### config.mk
export PLATFORM = asap7
export DESIGN_NAME = pipe_stage_skid
export DESIGN_NICKNAME = d
export VERILOG_FILES = /design/src/rtl/pipe_stage_skid.sv
export SDC_FILE = /design/constraint.sdc
export NUM_CORES = 1
export LEC_CHECK = 0
export BUFFER_PORTS_ARGS = -buffer_cell BUFx2_ASAP7_75t_R
export CAP_MARGIN = 20
export CORE_ASPECT_RATIO = 1.1
export CORE_MARGIN = 1.2
export CORE_UTILIZATION = 30
export CORNER = BC
export CTS_CLUSTER_DIAMETER = 40
export DETAILED_ROUTE_END_ITERATION = 16
export SLEW_MARGIN = 20
export SYNTH_ARGS = -nofsm -noshare
export SYNTH_HDL_FRONTEND = slang
export SYNTH_SLANG_ARGS = --single-unit
### constraint.sdc
# times in ps, capacitances in fF
create_clock -name clk -period 200 [get_ports clk]
set_clock_uncertainty 20 [all_clocks]
set_input_delay 0 -clock clk [delete_from_list [all_inputs] [get_ports clk]]
set_output_delay 0 -clock clk [all_outputs]
set_load 2 [all_outputs]
### src/rtl/pipe_stage_skid.sv
// Two-entry pipeline register with a skid slot, debug step gating, flush and stop-flag latching.
// Bubbles always present an all-zero control word so downstream sees a NOP.
module pipe_stage_skid #(
  parameter int DATA_W     = 101,
  parameter int CTRL_W     = 11,
  parameter int FLUSH_DATA = 1,
  parameter int STOP_BIT   = 0
) (
  input  logic              clk,
  input  logic              rst,
  input  logic              i_step,
  input  logic              i_flush,
  input  logic              i_valid,
  output logic              o_ready,
  input  logic [DATA_W-1:0] i_data,
  input  logic [CTRL_W-1:0] i_ctrl,
  output logic              o_valid,
  input  logic              i_ready,
  output logic [DATA_W-1:0] o_data,
  output logic [CTRL_W-1:0] o_ctrl,
  output logic [1:0]        o_count,
  output logic              o_halted
);

  typedef enum logic [1:0] {
    EMPTY = 2'd0,
    ONE   = 2'd1,
    FULL  = 2'd2
  } state_t;

  state_t            state_reg;
  logic [DATA_W-1:0] main_data_reg;
  logic [CTRL_W-1:0] main_ctrl_reg;
  logic [DATA_W-1:0] skid_data_reg;
  logic [CTRL_W-1:0] skid_ctrl_reg;
  logic              halted_reg;

  logic skid_valid;
  logic accept;
  logic xfer;

  assign skid_valid = (state_reg == FULL);
  assign o_ready    = rst & i_step & ~skid_valid & ~halted_reg;
  assign o_valid    = (state_reg != EMPTY);
  assign accept     = i_step & i_valid & o_ready & ~i_flush;
  assign xfer       = i_step & o_valid & i_ready;

  assign o_data   = main_data_reg;
  assign o_ctrl   = main_ctrl_reg;
  assign o_count  = state_reg;
  assign o_halted = halted_reg;

  always_ff @(posedge clk) begin
    if (!rst) begin
      state_reg     <= EMPTY;
      main_data_reg <= '0;
      main_ctrl_reg <= '0;
      skid_data_reg <= '0;
      skid_ctrl_reg <= '0;
      halted_reg    <= 1'b0;
    end else if (i_step) begin
      if (i_flush) begin
        // A downstream transfer in this cycle still completes; only held entries are dropped.
        state_reg     <= EMPTY;
        main_ctrl_reg <= '0;
        skid_ctrl_reg <= '0;
        halted_reg    <= 1'b0;
        if (FLUSH_DATA != 0) begin
          main_data_reg <= '0;
          skid_data_reg <= '0;
        end
      end else begin
        if (accept && i_ctrl[STOP_BIT]) begin
          halted_reg <= 1'b1;
        end
        case (state_reg)
          EMPTY: begin
            if (accept) begin
              state_reg     <= ONE;
              main_data_reg <= i_data;
              main_ctrl_reg <= i_ctrl;
            end
          end
          ONE: begin
            if (accept && xfer) begin
              main_data_reg <= i_data;
              main_ctrl_reg <= i_ctrl;
            end else if (accept) begin
              state_reg     <= FULL;
              skid_data_reg <= i_data;
              skid_ctrl_reg <= i_ctrl;
            end else if (xfer) begin
              // Data is left as-is; only the control word must read as a NOP.
              state_reg     <= EMPTY;
              main_ctrl_reg <= '0;
            end
          end
          FULL: begin
            if (xfer) begin
              state_reg     <= ONE;
              main_data_reg <= skid_data_reg;
              main_ctrl_reg <= skid_ctrl_reg;
            end
          end
          default: begin
            state_reg     <= EMPTY;
            main_ctrl_reg <= '0;
          end
        endcase
      end
    end
  end

endmodule

Yosys cells after proc, flatten, opt, wreduce, memory -nomap -nowiden
Index checks and enable logic that the tools add are counted.
Widths: inputs -> output; s select.
- bits in writable memories: 0
- memories: 0
- bits in latches: 0
- output and inout bits: 117
- bits in registers: 227
- ROM bits: 0
- input bits: 118
- word-level logic and storage cells: 67
- multiply operators: 0
- $lt $le $gt $ge: 0
- divide/modulo/power cells: 0
- add/sub/neg operators: 0
- multiplexer cells: 27
- shifts and indexed selects: 0
- equality and inequality tests: 10
- reductions and logical operators: 13
- bitwise operators: 11
- operators by type and width (operator ; count):
    $mux 101 ; 7
    $pmux 101 s3 ; 1
    $mux 11 ; 9
    $pmux 11 s3 ; 1
    $reduce_and 5->1 ; 3
    $mux 2 ; 6
    $ne 4x4->1 const B ; 3
    $ne 3x3->1 const B ; 3
    $and 1x1->1 ; 8
    $reduce_bool 2->1 ; 4
    $pmux 2 s3 ; 1
    $reduce_and 4->1 ; 1
    $reduce_bool 4->1 ; 1
    $ne 3x2->1 const B ; 1
    $not 1->1 ; 3
    $eq 2x1->1 const B ; 1
    $eq 2x2->1 const B ; 1
    $logic_and 1x1->1 ; 2
    $logic_not 2->1 ; 1
    $mux 1 ; 2
    $ne 2x2->1 const B ; 1
    $reduce_and 2->1 ; 1

Depth between registers and ports, before layout
Gate-level depths: netlist (run 1).
- depth in word-level cells: 10
- depth in mapped cells: 9
- mapped depth without buffers: 5

Worst setup path after synthesis (run 1)
Ideal clock, no wire load.
- path kind: reg2reg
- start point: reg state_reg[0] (netlist: o_count[0])
- end point: reg skid_data_reg[23]
- arrival: 194.8 ps
- cell stages (with the launch flop): 9
- slack: -29.7 ps
- cells stage by stage: DFFHQNx1 INVx1 BUFx2 AND4x1 OA21x2 BUFx6f BUFx6f AND3x1 OR2x2
- cells in the longest elaborated chain, start to end: 9
- elaborated cells on any way between the ends: 15
- classes of those cells: 3 x eq/ne; 7 x bitwise; 5 x reduce/logical
- ends and longest elaborated chain (element ; line ; RTL):
    start, declared ; 31 ; state_t state_reg;
    start signal, assigned ; 55 ; state_reg <= EMPTY;
    start signal, assigned ; 64 ; state_reg <= EMPTY;
    start signal, assigned ; 79 ; state_reg <= ONE;
    $eq 2x2->1 ; 42 ; assign skid_valid = (state_reg == FULL);
    $not 1->1 ; 43 ; assign o_ready = rst & i_step & ~skid_valid & ~halted_reg;
    $and 1x1->1 (2 in series) ; 43 ;
    $and 1x1->1 (2 in series) ; 45 ; assign accept = i_step & i_valid & o_ready & ~i_flush;
    $logic_and 1x1->1 ; 85 ; if (accept && xfer) begin
    $ne 2x2->1 (no source line) ; - ;
    $reduce_and 4->1 (no source line) (*) ; - ;
    end signal, assigned ; 90 ; skid_data_reg <= i_data;
    end, declared ; 34 ; logic [DATA_W-1:0] skid_data_reg;
Every way passes the cells marked *; elsewhere a longest branch is shown, timed or not.
A chain may end at the register's enable or synchronous reset.

Worst setup path after layout (run 1)
- start point: reg halted_reg (netlist: o_halted)
- end point: reg main_data_reg[82] (netlist: o_data[82])
- cells in the longest elaborated chain, start to end: 7
- elaborated cells on any way between the ends: 8
- classes of those cells: 2 x eq/ne; 4 x bitwise; 2 x reduce/logical
- ends and longest elaborated chain (element ; line ; RTL):
    start, declared ; 36 ; logic halted_reg;
    start signal, assigned ; 60 ; halted_reg <= 1'b0;
    start signal, assigned ; 67 ; halted_reg <= 1'b0;
    start signal, assigned ; 74 ; halted_reg <= 1'b1;
    $not 1->1 (*) ; 43 ;
    $and 1x1->1 (*) ; 43 ;
    $and 1x1->1 (*) (2 in series) ; 45 ;
    $logic_and 1x1->1 ; 85 ;
    $ne 3x3->1 (no source line) ; - ;
    $reduce_and 5->1 (no source line) (*) ; - ;
    end signal, assigned ; 80 ; main_data_reg <= i_data;
    end signal, assigned ; 86 ; main_data_reg <= i_data;
    end signal, assigned ; 101 ; main_data_reg <= skid_data_reg;
    end, declared ; 32 ; logic [DATA_W-1:0] main_data_reg;
Marked as above.

==> metrics.md, run 1 <==
| Metric | Value |
|---|---|
| Seq/Total Area, Yosys | `between 40% and 50%` |
| Critical path arrival | `approximately 270 ps` |
| TritonRoute pass-1 iters | `4` |
| CP Class | `reg -> reg` |
| Worst reg2reg setup slack | `-29 ps` |
| R2R cell count | `8` |
| Number of setup violations in the final report | `225` |
| Hold slack | `-1.54 ps` |
| Row count | `87` |
| Gr ovfl total | `0` |
| Post-synth top flop | `DFFHQNx1` |
| Slowest CP cell | `DFFHQNx1` |
| Max-slew violations | `0` |
| HPWL Detailed | `roughly 2800 um` |
| WHS Path Cells | `8` |
| Startpoint Class | `flop` |
| Syn avg cell area | `0.121 um^2` |
| Final antenna-violating net count | `0` |
| Async SR Flop Fraction | `0%` |
| Static Leak | `160 nW` |
| DRC | `0` |
| Clock Latency Late Sink | `between 60 and 70 ps` |
| Total negative slack | `-4299 ps` |
| Outcome | `complete, but fails checks` |
| Max Root-Sink Buffers | `3` |
| Die Y | `approximately 26 um` |
| Max cap viols | `0` |
| Critical-path cell list | `AND4x1 -> BUFx3 -> NAND3x1 -> AO31x2 -> BUFx12f -> BUFx6f -> AO221x1 -> AND3x1` |
| Crit path from | `o_halted` |
| Worst slew pin tran | `205 ps` |
| Max-slew headroom | `about 36%` |
| Area growth, synth to finish | `57.0%` |
| Via/cell ratio | `6.47` |
| Post-synthesis register bit count | `227` |
| WP buf/inv | `3` |
| Peak VDD IR | `about 11 mV` |
| # IOs | `235` |
| Initial Util | `a little under a third` |
| Crit. path cell count | `8` |
| Die area | `632 um^2` |
| Clk sinks | `between 200 and 250` |
| WL final | `4790 um` |
| Setup WS post-layout | `-28.8 ps` |
| Share of post-route cells with drive strength above 1 | `55.5%` |
| Final net count | `roughly 2.3k` |
| Failing checks | `negative hold slack, negative setup slack` |
| Post-layout total power | `4.36 mW` |
| Synthesized area | `155 um^2` |
| Cells after Synth | `1,284` |
| CTS tree | `built` |
| Crit path time final | `around 230 ps` |
| Power density over the cells | `17,900 nW/um^2` |
| Worst path max stage delay | `about 39 ps` |
| Die width | `24.1 um` |
| Wirelength per Cell | `just over 2 um` |
| H-tree level count | `1` |
| CTS clock-pin slew for the worst setup and hold paths | `around 19 ps` |
| Delay-heaviest family, CP | `buffers and inverters` |
| Post-synth cell types | `24` |
| Gp weighted congestion | `0.538` |
| First-pass GRT wire length | `6670 um` |
| Hold Path Class | `in -> reg` |
| RR Startpoint | `o_halted` |
| Initial drt markers | `298` |
| Worst Path Required | `238 ps` |
| Post-layout util | `48.0%` |
| R2R Path End | `o_data[82]` |
| Gr usage total | `7.92%` |
| Vias | `15.3k` |
| N_diodes | `0` |
| Largest net degree at the start of global routing | `66` |
| Num CTS Buffers | `14` |
| End of the critical path | `o_data[82]` |
| CTS Root Cell | `BUFx8` |
| RSZ-0062 raised after global routing | `yes` |
| Number of global-route vias before repair | `12.9k` |
| CP Capture Type | `flop` |
| CP Max Fanout | `19` |
| Max Clk Rate | `4.37 GHz` |
| Yosys warning total | `1` |
| Final Hold Violating Endpoints | `2` |
| Period utilization | `114%` |
| Core area | `507 um^2` |
| Count of input and output buffers | `between 200 and 250` |
| Net count after synthesis | `1,402` |
-- stage by stage --
stage          cells  instance area (um^2)  setup WS (ps)  hold slack (ps)
2_1_floorplan   1284                   162          -27.1            -6.98
3_3_place_gp    1665                   182          -20.3             8.13
3_5_place_dp    1665                   182          -22.4             7.95
4_1_cts         2050                   218          -24.1            -58.1
5_1_grt         2359                   244          -34.8            -1.92
6_report        2359                   244          -28.8            -1.54
-- worst reg2reg max path, stage delays in order (launching register included) --
cell and delay (ps):
DFFHQNx1 39, AND4x1 26, BUFx3 16, NAND3x1 9, AO31x2 22, BUFx12f 18
BUFx6f 28, AO221x1 32, AND3x1 13
-- routing by layer --
| metal | wire length [um] | up-vias | track usage, % |
|---|---|---|---|
| M1 | - | 6039 | - |
| M2 | 1770 | 8054 | 18.4 |
| M3 | 2380 | 979 | 16.0 |
| M4 | 450 | 188 | 1.94 |
| M5 | 188 | 0 | 2.10 |
| M6 | 0 | 0 | 0 |
| M7 | 0 | - | 0 |
-- where the power goes --
part	switching [mW]	internal, mW
logic	0.445	0.610
registers	0.0651	1.83
clock network	0.649	0.760
total	1.16	3.20
-- cell usage after synthesis, drive strengths merged, types with 2 or more instances --
master | n | area, um^2
AND2 | 8 | 0.700
NAND2 | 101 | 8.84
AO22 | 12 | 1.57
AO221 | 101 | 14.7
OR3 | 2 | 0.175
DFFHQN | 227 | 66.2
OAI21 | 2 | 0.233
AO32 | 11 | 1.28
AND3 | 328 | 28.7
OA21 | 5 | 0.510
OR2 | 110 | 9.62
INV | 231 | 10.1
AND4 | 5 | 0.510
AO21 | 15 | 1.31
BUF | 116 | 9.35
NAND3 | 4 | 0.642
-- logic make-up (layout without fill, tap and decap cells) --
family / count (synthesis) / count (layout) / share of synthesized area [%]
compound gates: 148 / 148 / 12.9
buf+inv: 347 / 1246 / 12.5
simple gates: 562 / 564 / 32.0
flops: 227 / 227 / 42.6
-- how the worst min path moves through the flow --
stage | end | from
after floorplan | skid_ctrl_reg[3] | i_ctrl[3]
after global placement | skid_ctrl_reg[8] | i_ctrl[8]
after detailed placement | skid_ctrl_reg[3] | i_ctrl[3]
after CTS | skid_ctrl_reg[9] | i_ctrl[9]
after global routing | skid_data_reg[42] | i_data[42]
final | skid_data_reg[87] | i_data[87]
-- layout by cell type, fill, tap and decap left out, types with 4 or more instances in the layout --
cell	netlist	final
AND3x1	328	327
AND4x1	5	4
BUFx6f	10	50
NAND2x2	0	64
AO221x1	101	101
NAND3x1	4	4
NAND2x1	101	37
INVx1	231	227
AO22x1	12	12
BUFx16f	0	12
BUFx12f	0	32
DFFHQNx1	227	227
AO21x1	15	15
AND2x2	8	7
BUFx2	95	872
OR2x2	110	110
BUFx4f	0	4
AO32x1	11	11
BUFx3	11	37
OA21x2	5	5
-- cell type report --
class,count,area [um^2]
timing repair buffer,991,82.7
clock buffer,23,5.48
fill,2311,264
multi-input combinational,712,73.8
sequential,227,66.2
inverter,231,10.2
clock inverter,1,0.350
tap,174,5.07
-- repair_timing --
action	in CTS	in global routing
pin swaps	51	50
setup endpoints to repair	227	228
gates cloned	6	7
setup buffers	10	13
hold buffers	345	291
resized for setup	48	57
hold endpoints to repair	227	179
Power figures use the tool's default switching activity.
==> inputs of run 2 (changes only) <==
- BUFFER_PORTS_ARGS: -buffer_cell BUFx2_ASAP7_75t_R -> default
- DONT_BUFFER_PORTS: default -> 1
- PLACE_DENSITY_LB_ADDON: default -> 0.15
==> run 2 against run 1 <==
Compared with the run above: wire length decreased by 6.2%; the flow still finishes with violations (negative hold slack, negative setup slack); design area decreased by 9.7%; sequential share of layout area increased by 2.9 points.
==> metrics.md, run 2 (same netlist as run 1, synthesis figures left out) <==
| Metric | Value |
|---|---|
| Outcome | `complete, but fails checks` |
| Failing checks | `negative hold slack, negative setup slack` |
| Total negative slack | `-4018 ps` |
| Max-slew headroom | `22.2%` |
| Post-layout total power | `4.17 mW` |
| Most common cell after layout, fill and taps aside | `BUFx2` |
| H-tree level count | `1` |
| Post-layout util | `a little over two fifths` |
| Via/cell ratio | `between 6 and 7` |
| R2R cell count | `8` |
| CP Capture Type | `flop` |
| RSZ-0062 raised after global routing | `yes` |
| Largest net degree at the start of global routing | `about 230` |
| DRC | `0` |
| Startpoint Class | `flop` |
| Num CTS Buffers | `14` |
| Pre-CTS setup slack | `-23.8 ps` |
| WL final | `4500 um` |
| Max-slew violations | `0` |
| Max Clk Rate | `4.47 GHz` |
| CP Max Fanout | `12` |
| N_diodes | `0` |
| Worst Path Required | `240 ps` |
| Critical path arrival | `~260 ps` |
| Hold slack | `-74.1 ps` |
| Worst reg2reg setup slack | `-24 ps` |
| CP Class | `reg -> reg` |
| Number of global-route vias before repair | `~12k` |
| Die width | `24.1 um` |
| Min-delay src | `rst` |
| Die Y | `26.3 um` |
| Final Hold Violating Endpoints | `180` |
| First-pass GRT wire length | `6270 um` |
| Gr ovfl total | `0` |
| Final antenna-violating net count | `0` |
| Max Root-Sink Buffers | `3` |
| Power density over the cells | `18,900 nW/um^2` |
| Clock Latency Late Sink | `roughly 66 ps` |
| Crit path time final | `224 ps` |
| Placed cell areas | `165 um^2` |
| WHS Path Cells | `1` |
| HPWL Detailed | `2670 um` |
| Commonest cells after routing, fill and taps aside | `BUFx2 (613), AND3x1 (327), INVx1 (228), DFFHQNx1 (227), OR2x2 (110)` |
| Fin cells | `2,081` |
| Die area | `632 um^2` |
| Share of post-route cells with drive strength above 1 | `48.9%` |
| Period utilization | `112%` |
| Static Leak | `142 nW` |
| Final net count | `2,018` |
| Clk sinks | `between 200 and 250` |
| CTS tree | `built` |
| CTS clock-pin slew for the worst setup and hold paths | `14 ps` |
| R2R Path End | `skid_data_reg[43]` |
| Initial drt markers | `304` |
| # IOs | `around 240` |
| Cells after DPL | `1,426` |
| Peak VDD IR | `10.8 mV` |
| Setup WS post-layout | `-23.6 ps` |
| Row count | `between 80 and 90` |
| TritonRoute pass-1 iters | `4` |
| Gp weighted congestion | `0.541` |
| Initial Util | `30.6%` |
| Hold EP | `o_data[7]` |
| RR Startpoint | `o_halted` |
| Max cap viols | `0` |
| Vias | `roughly 14k` |
| Count of input and output buffers | `0` |
| Wirelength per Cell | `2.16 um` |
| Area growth, synth to finish | `41.8%` |
| Worst slew pin tran | `249 ps` |
| Number of setup violations in the final report | `228` |
| Design Area, Final | `220 um^2` |
| Hold Path Class | `in -> reg` |
| Core area | `around 510 um^2` |
| Gr usage total | `7.55%` |
| CTS Root Cell | `BUFx8` |
run 2: cell count changes in the layout (fill, tap and decap cells not counted), moves of 3 or more:
| cell | delta |
|---|---|
| BUFx2 | -259 |
| BUFx6f | -15 |
| BUFx12f | -12 |
| BUFx4f | +6 |
| BUFx12 | -3 |
| BUFx3 | +3 |
run 2: critical path, stage by stage, from the launching register on:
cell	delay [ps]
DFFHQNx1	40
AND4x2	31
AND4x1	25
BUFx3	14
OAI21x1	10
BUFx3	21
BUFx6f	19
AND3x1	16
OR2x2	17
run 2: worst max-delay path by stage:
stage / startpoint / to / slack, ps
2_1_floorplan: o_halted / skid_data_reg[23] / -27
3_3_place_gp: o_count[0] / o_ctrl[9] / -24
3_5_place_dp: o_halted / skid_data_reg[2] / -24
4_1_cts: o_halted / skid_data_reg[86] / -24
5_1_grt: o_halted / skid_data_reg[73] / -30
6_report: o_halted / skid_data_reg[43] / -24
run 2: timing repair:
| action | in CTS | in global routing |
|---|---|---|
| setup buffers | 7 | 2 |
| gates resized for setup | 34 | 17 |
| hold buffers | 293 | 319 |
| endpoints found under the setup margin | 227 | 227 |
| hold endpoints to repair | 227 | 227 |
| cloned | 7 | 4 |
| pin swaps | 17 | 41 |
run 2: per-layer routing:
| metal | vias to the layer above | GRT usage (%) | routed length, um | share of wire [%] |
|---|---|---|---|---|
| M1 | 5482 | - | - | - |
| M3 | 727 | 14.7 | 2160 | 48 |
| M7 | - | 0 | 0 | 0 |
| M6 | 0 | 0 | 0 | 0 |
| M2 | 7320 | 17.7 | 1800 | 40 |
| M4 | 161 | 2.49 | 385 | 8.6 |
| M5 | 0 | 1.90 | 155 | 3.4 |
run 2: report_power, final:
part           internal [mW]  leakage [nW]  switching, mW
logic                  0.491          99.8          0.381
clock network          0.751          5.39          0.643
registers               1.83          37.0         0.0664
total                   3.08           142           1.09
run 2: area by class of cell:
class,instances,area [um^2]
clock buffer,22,5.47
clock inverter,1,0.102
fill,2459,287
inverter,231,10.1
multi-input combinational,711,73.6
sequential,227,66.2
tap,174,5.07
timing repair buffer,715,59.6
==> inputs of run 3 (changes only) <==
--- a/constraint.sdc
+++ b/constraint.sdc
@@ -4,3 +4,3 @@
 set_input_delay 0 -clock clk [delete_from_list [all_inputs] [get_ports clk]]
 set_output_delay 0 -clock clk [all_outputs]
-set_load 2 [all_outputs]
+set_load 1 [all_outputs]
==> run 3 against run 2 <==
Compared with the run above: the run still ends with negative hold slack, negative setup slack unresolved; clock power grew 4%; sequential power barely moved; global-route usage is 0.30 points higher; first-iteration DRC count grew 31%; flip-flop and latch count unchanged; clock-buffer cell count is 1 lower; design area grew 4.2%; final cell count grew 3.0%; non-clock buffer count increased by 64; largest power group unchanged; highest routed layer unchanged.
==> metrics.md, run 3 (same netlist as run 1, synthesis figures left out) <==
| Metric | Value |
|---|---|
| Outcome | `complete, but fails checks` |
| Failing checks | `negative hold slack, negative setup slack` |
| Final net count | `roughly 2.1k` |
| Period utilization | `113%` |
| Most common cell after layout, fill and taps aside | `BUFx2` |
| Core area | `507 um^2` |
| Crit path time final | `227 ps` |
| Min-delay src | `i_step` |
| Area growth, synth to finish | `47.7%` |
| Max cap viols | `0` |
| Number of global-route vias before repair | `11.7k` |
| Static Leak | `~150 nW` |
| R2R Path End | `skid_data_reg[8]` |
| Hold slack | `-66.2 ps` |
| CTS clock-pin slew for the worst setup and hold paths | `roughly 17 ps` |
| Slowest CP cell | `DFFHQNx1` |
| Critical path arrival | `261 ps` |
| Max Clk Rate | `between 4 and 5 GHz` |
| Hold Path Class | `in -> reg` |
| Post-layout total power | `approximately 4.3 mW` |
| Post-layout util | `45.2%` |
| Gp weighted congestion | `0.528` |
| RR Startpoint | `o_halted` |
| Initial Util | `30.6%` |
| WHS Path Cells | `2` |
| Hold EP | `o_count[1]` |
| HPWL Detailed | `2760 um` |
| R2R cell count | `7` |
| CTS tree | `built` |
| Critical-path cell list | `AND4x2 -> AND4x1 -> OA21x2 -> BUFx3 -> BUFx4f -> AND3x1 -> OR2x2` |
| Crit. path cell count | `7` |
| First-pass GRT wire length | `6490 um` |
| Max-slew violations | `0` |
| Initial drt markers | `approximately 400` |
| Die width | `24.1 um` |
| Largest net degree at the start of global routing | `233` |
| Worst Path Required | `234 ps` |
| Placed cell areas | `165 um^2` |
| Clock Latency Late Sink | `roughly 64 ps` |
| Die area | `632 um^2` |
| Count of input and output buffers | `0` |
| CP Class | `reg -> reg` |
| Startpoint Class | `flop` |
| WL final | `4740 um` |
| Row count | `87` |
| N_diodes | `0` |
| CP Capture Type | `flop` |
| Number of setup violations in the final report | `226` |
| Commonest cells after routing, fill and taps aside | `BUFx2 (656), AND3x1 (327), INVx1 (228), DFFHQNx1 (226), OR2x2 (110)` |
| Peak VDD IR | `around 10 mV` |
| CTS Root Cell | `BUFx8` |
| Num CTS Buffers | `14` |
| Worst slew pin tran | `265 ps` |
| Die Y | `26.3 um` |
| Final Hold Violating Endpoints | `178` |
| Setup WS post-layout | `-27.0 ps` |
| Clk sinks | `227` |
| Delay-heaviest family, CP | `simple AND/OR/NAND/NOR gates` |
| Power density over the cells | `18,700 nW/um^2` |
| Final antenna-violating net count | `0` |
| WP buf/inv | `2` |
| Worst reg2reg setup slack | `-27 ps` |
| Gr usage total | `7.85%` |
| TritonRoute pass-1 iters | `4` |
| Gr ovfl total | `0` |
| Max Root-Sink Buffers | `3` |
| Share of post-route cells with drive strength above 1 | `between 50 and 60%` |
| Wirelength per Cell | `2.21 um` |
| H-tree level count | `1` |
| Total negative slack | `-4432 ps` |
| CP Max Fanout | `6` |
| RSZ-0062 raised after global routing | `yes` |
| Vias | `14.3k` |
| # IOs | `235` |
| Max-slew headroom | `17.2%` |
| Design Area, Final | `~230 um^2` |
| Via/cell ratio | `~6.7` |
| DRC | `0` |
| Worst path max stage delay | `40 ps` |
[run 3: worst max path at each step]
stage,start,endpoint,slack [ps]
final,o_halted,skid_data_reg[8],-27
after global routing,o_halted,o_data[59],-33
after CTS,o_halted,skid_data_reg[69],-24
after detailed placement,o_count[0],skid_data_reg[13],-29
after global placement,o_count[0],skid_data_reg[68],-27
after floorplan,o_halted,skid_data_reg[23],-27
[run 3: metal layers]
layer / vias up / part of all wire, % / global-route usage (%) / routed length [um]
M3: 833 / 47 / 15.3 / 2250
M4: 163 / 9.5 / 2.41 / 449
M5: 0 / 3.1 / 1.71 / 147
M6: 0 / 0 / 0 / 0
M2: 7685 / 40 / 18.8 / 1900
M1: 5606 / - / - / -
M7: - / 0 / 0 / 0
[run 3: layout make-up]
| type | instances | area [um^2] |
|---|---|---|
| multi-input combinational | 710 | 73.8 |
| fill | 2394 | 278 |
| clock buffer | 21 | 5.66 |
| inverter | 231 | 10.1 |
| clock inverter | 2 | 0.175 |
| sequential | 227 | 66.2 |
| tap | 174 | 5.07 |
| timing repair buffer | 779 | 68.2 |
[run 3: what timing repair did]
action,in CTS,in global routing
gates resized for setup,97,50
endpoints found under the setup margin,227,226
setup buffers,9,10
endpoints found under the hold margin,227,227
gates cloned,16,8
pin swaps,12,49
hold buffers,296,359
[run 3: power breakdown]
| group | switching (mW) | total [mW] | internal [mW] |
|---|---|---|---|
| sequential | 0.0674 | 1.90 | 1.83 |
| clock | 0.647 | 1.45 | 0.800 |
| combinational | 0.395 | 0.939 | 0.544 |
[run 3: metrics by stage]
stage | hold slack, ps | cells | setup slack (ps)
after floorplan | -6.98 | 1284 | -27.1
after global placement | -6.13 | 1431 | -26.7
after detailed placement | -6.05 | 1431 | -28.9
after CTS | -77.7 | 1774 | -23.9
after global routing | -72.1 | 2144 | -33.0
final | -66.2 | 2144 | -27.0
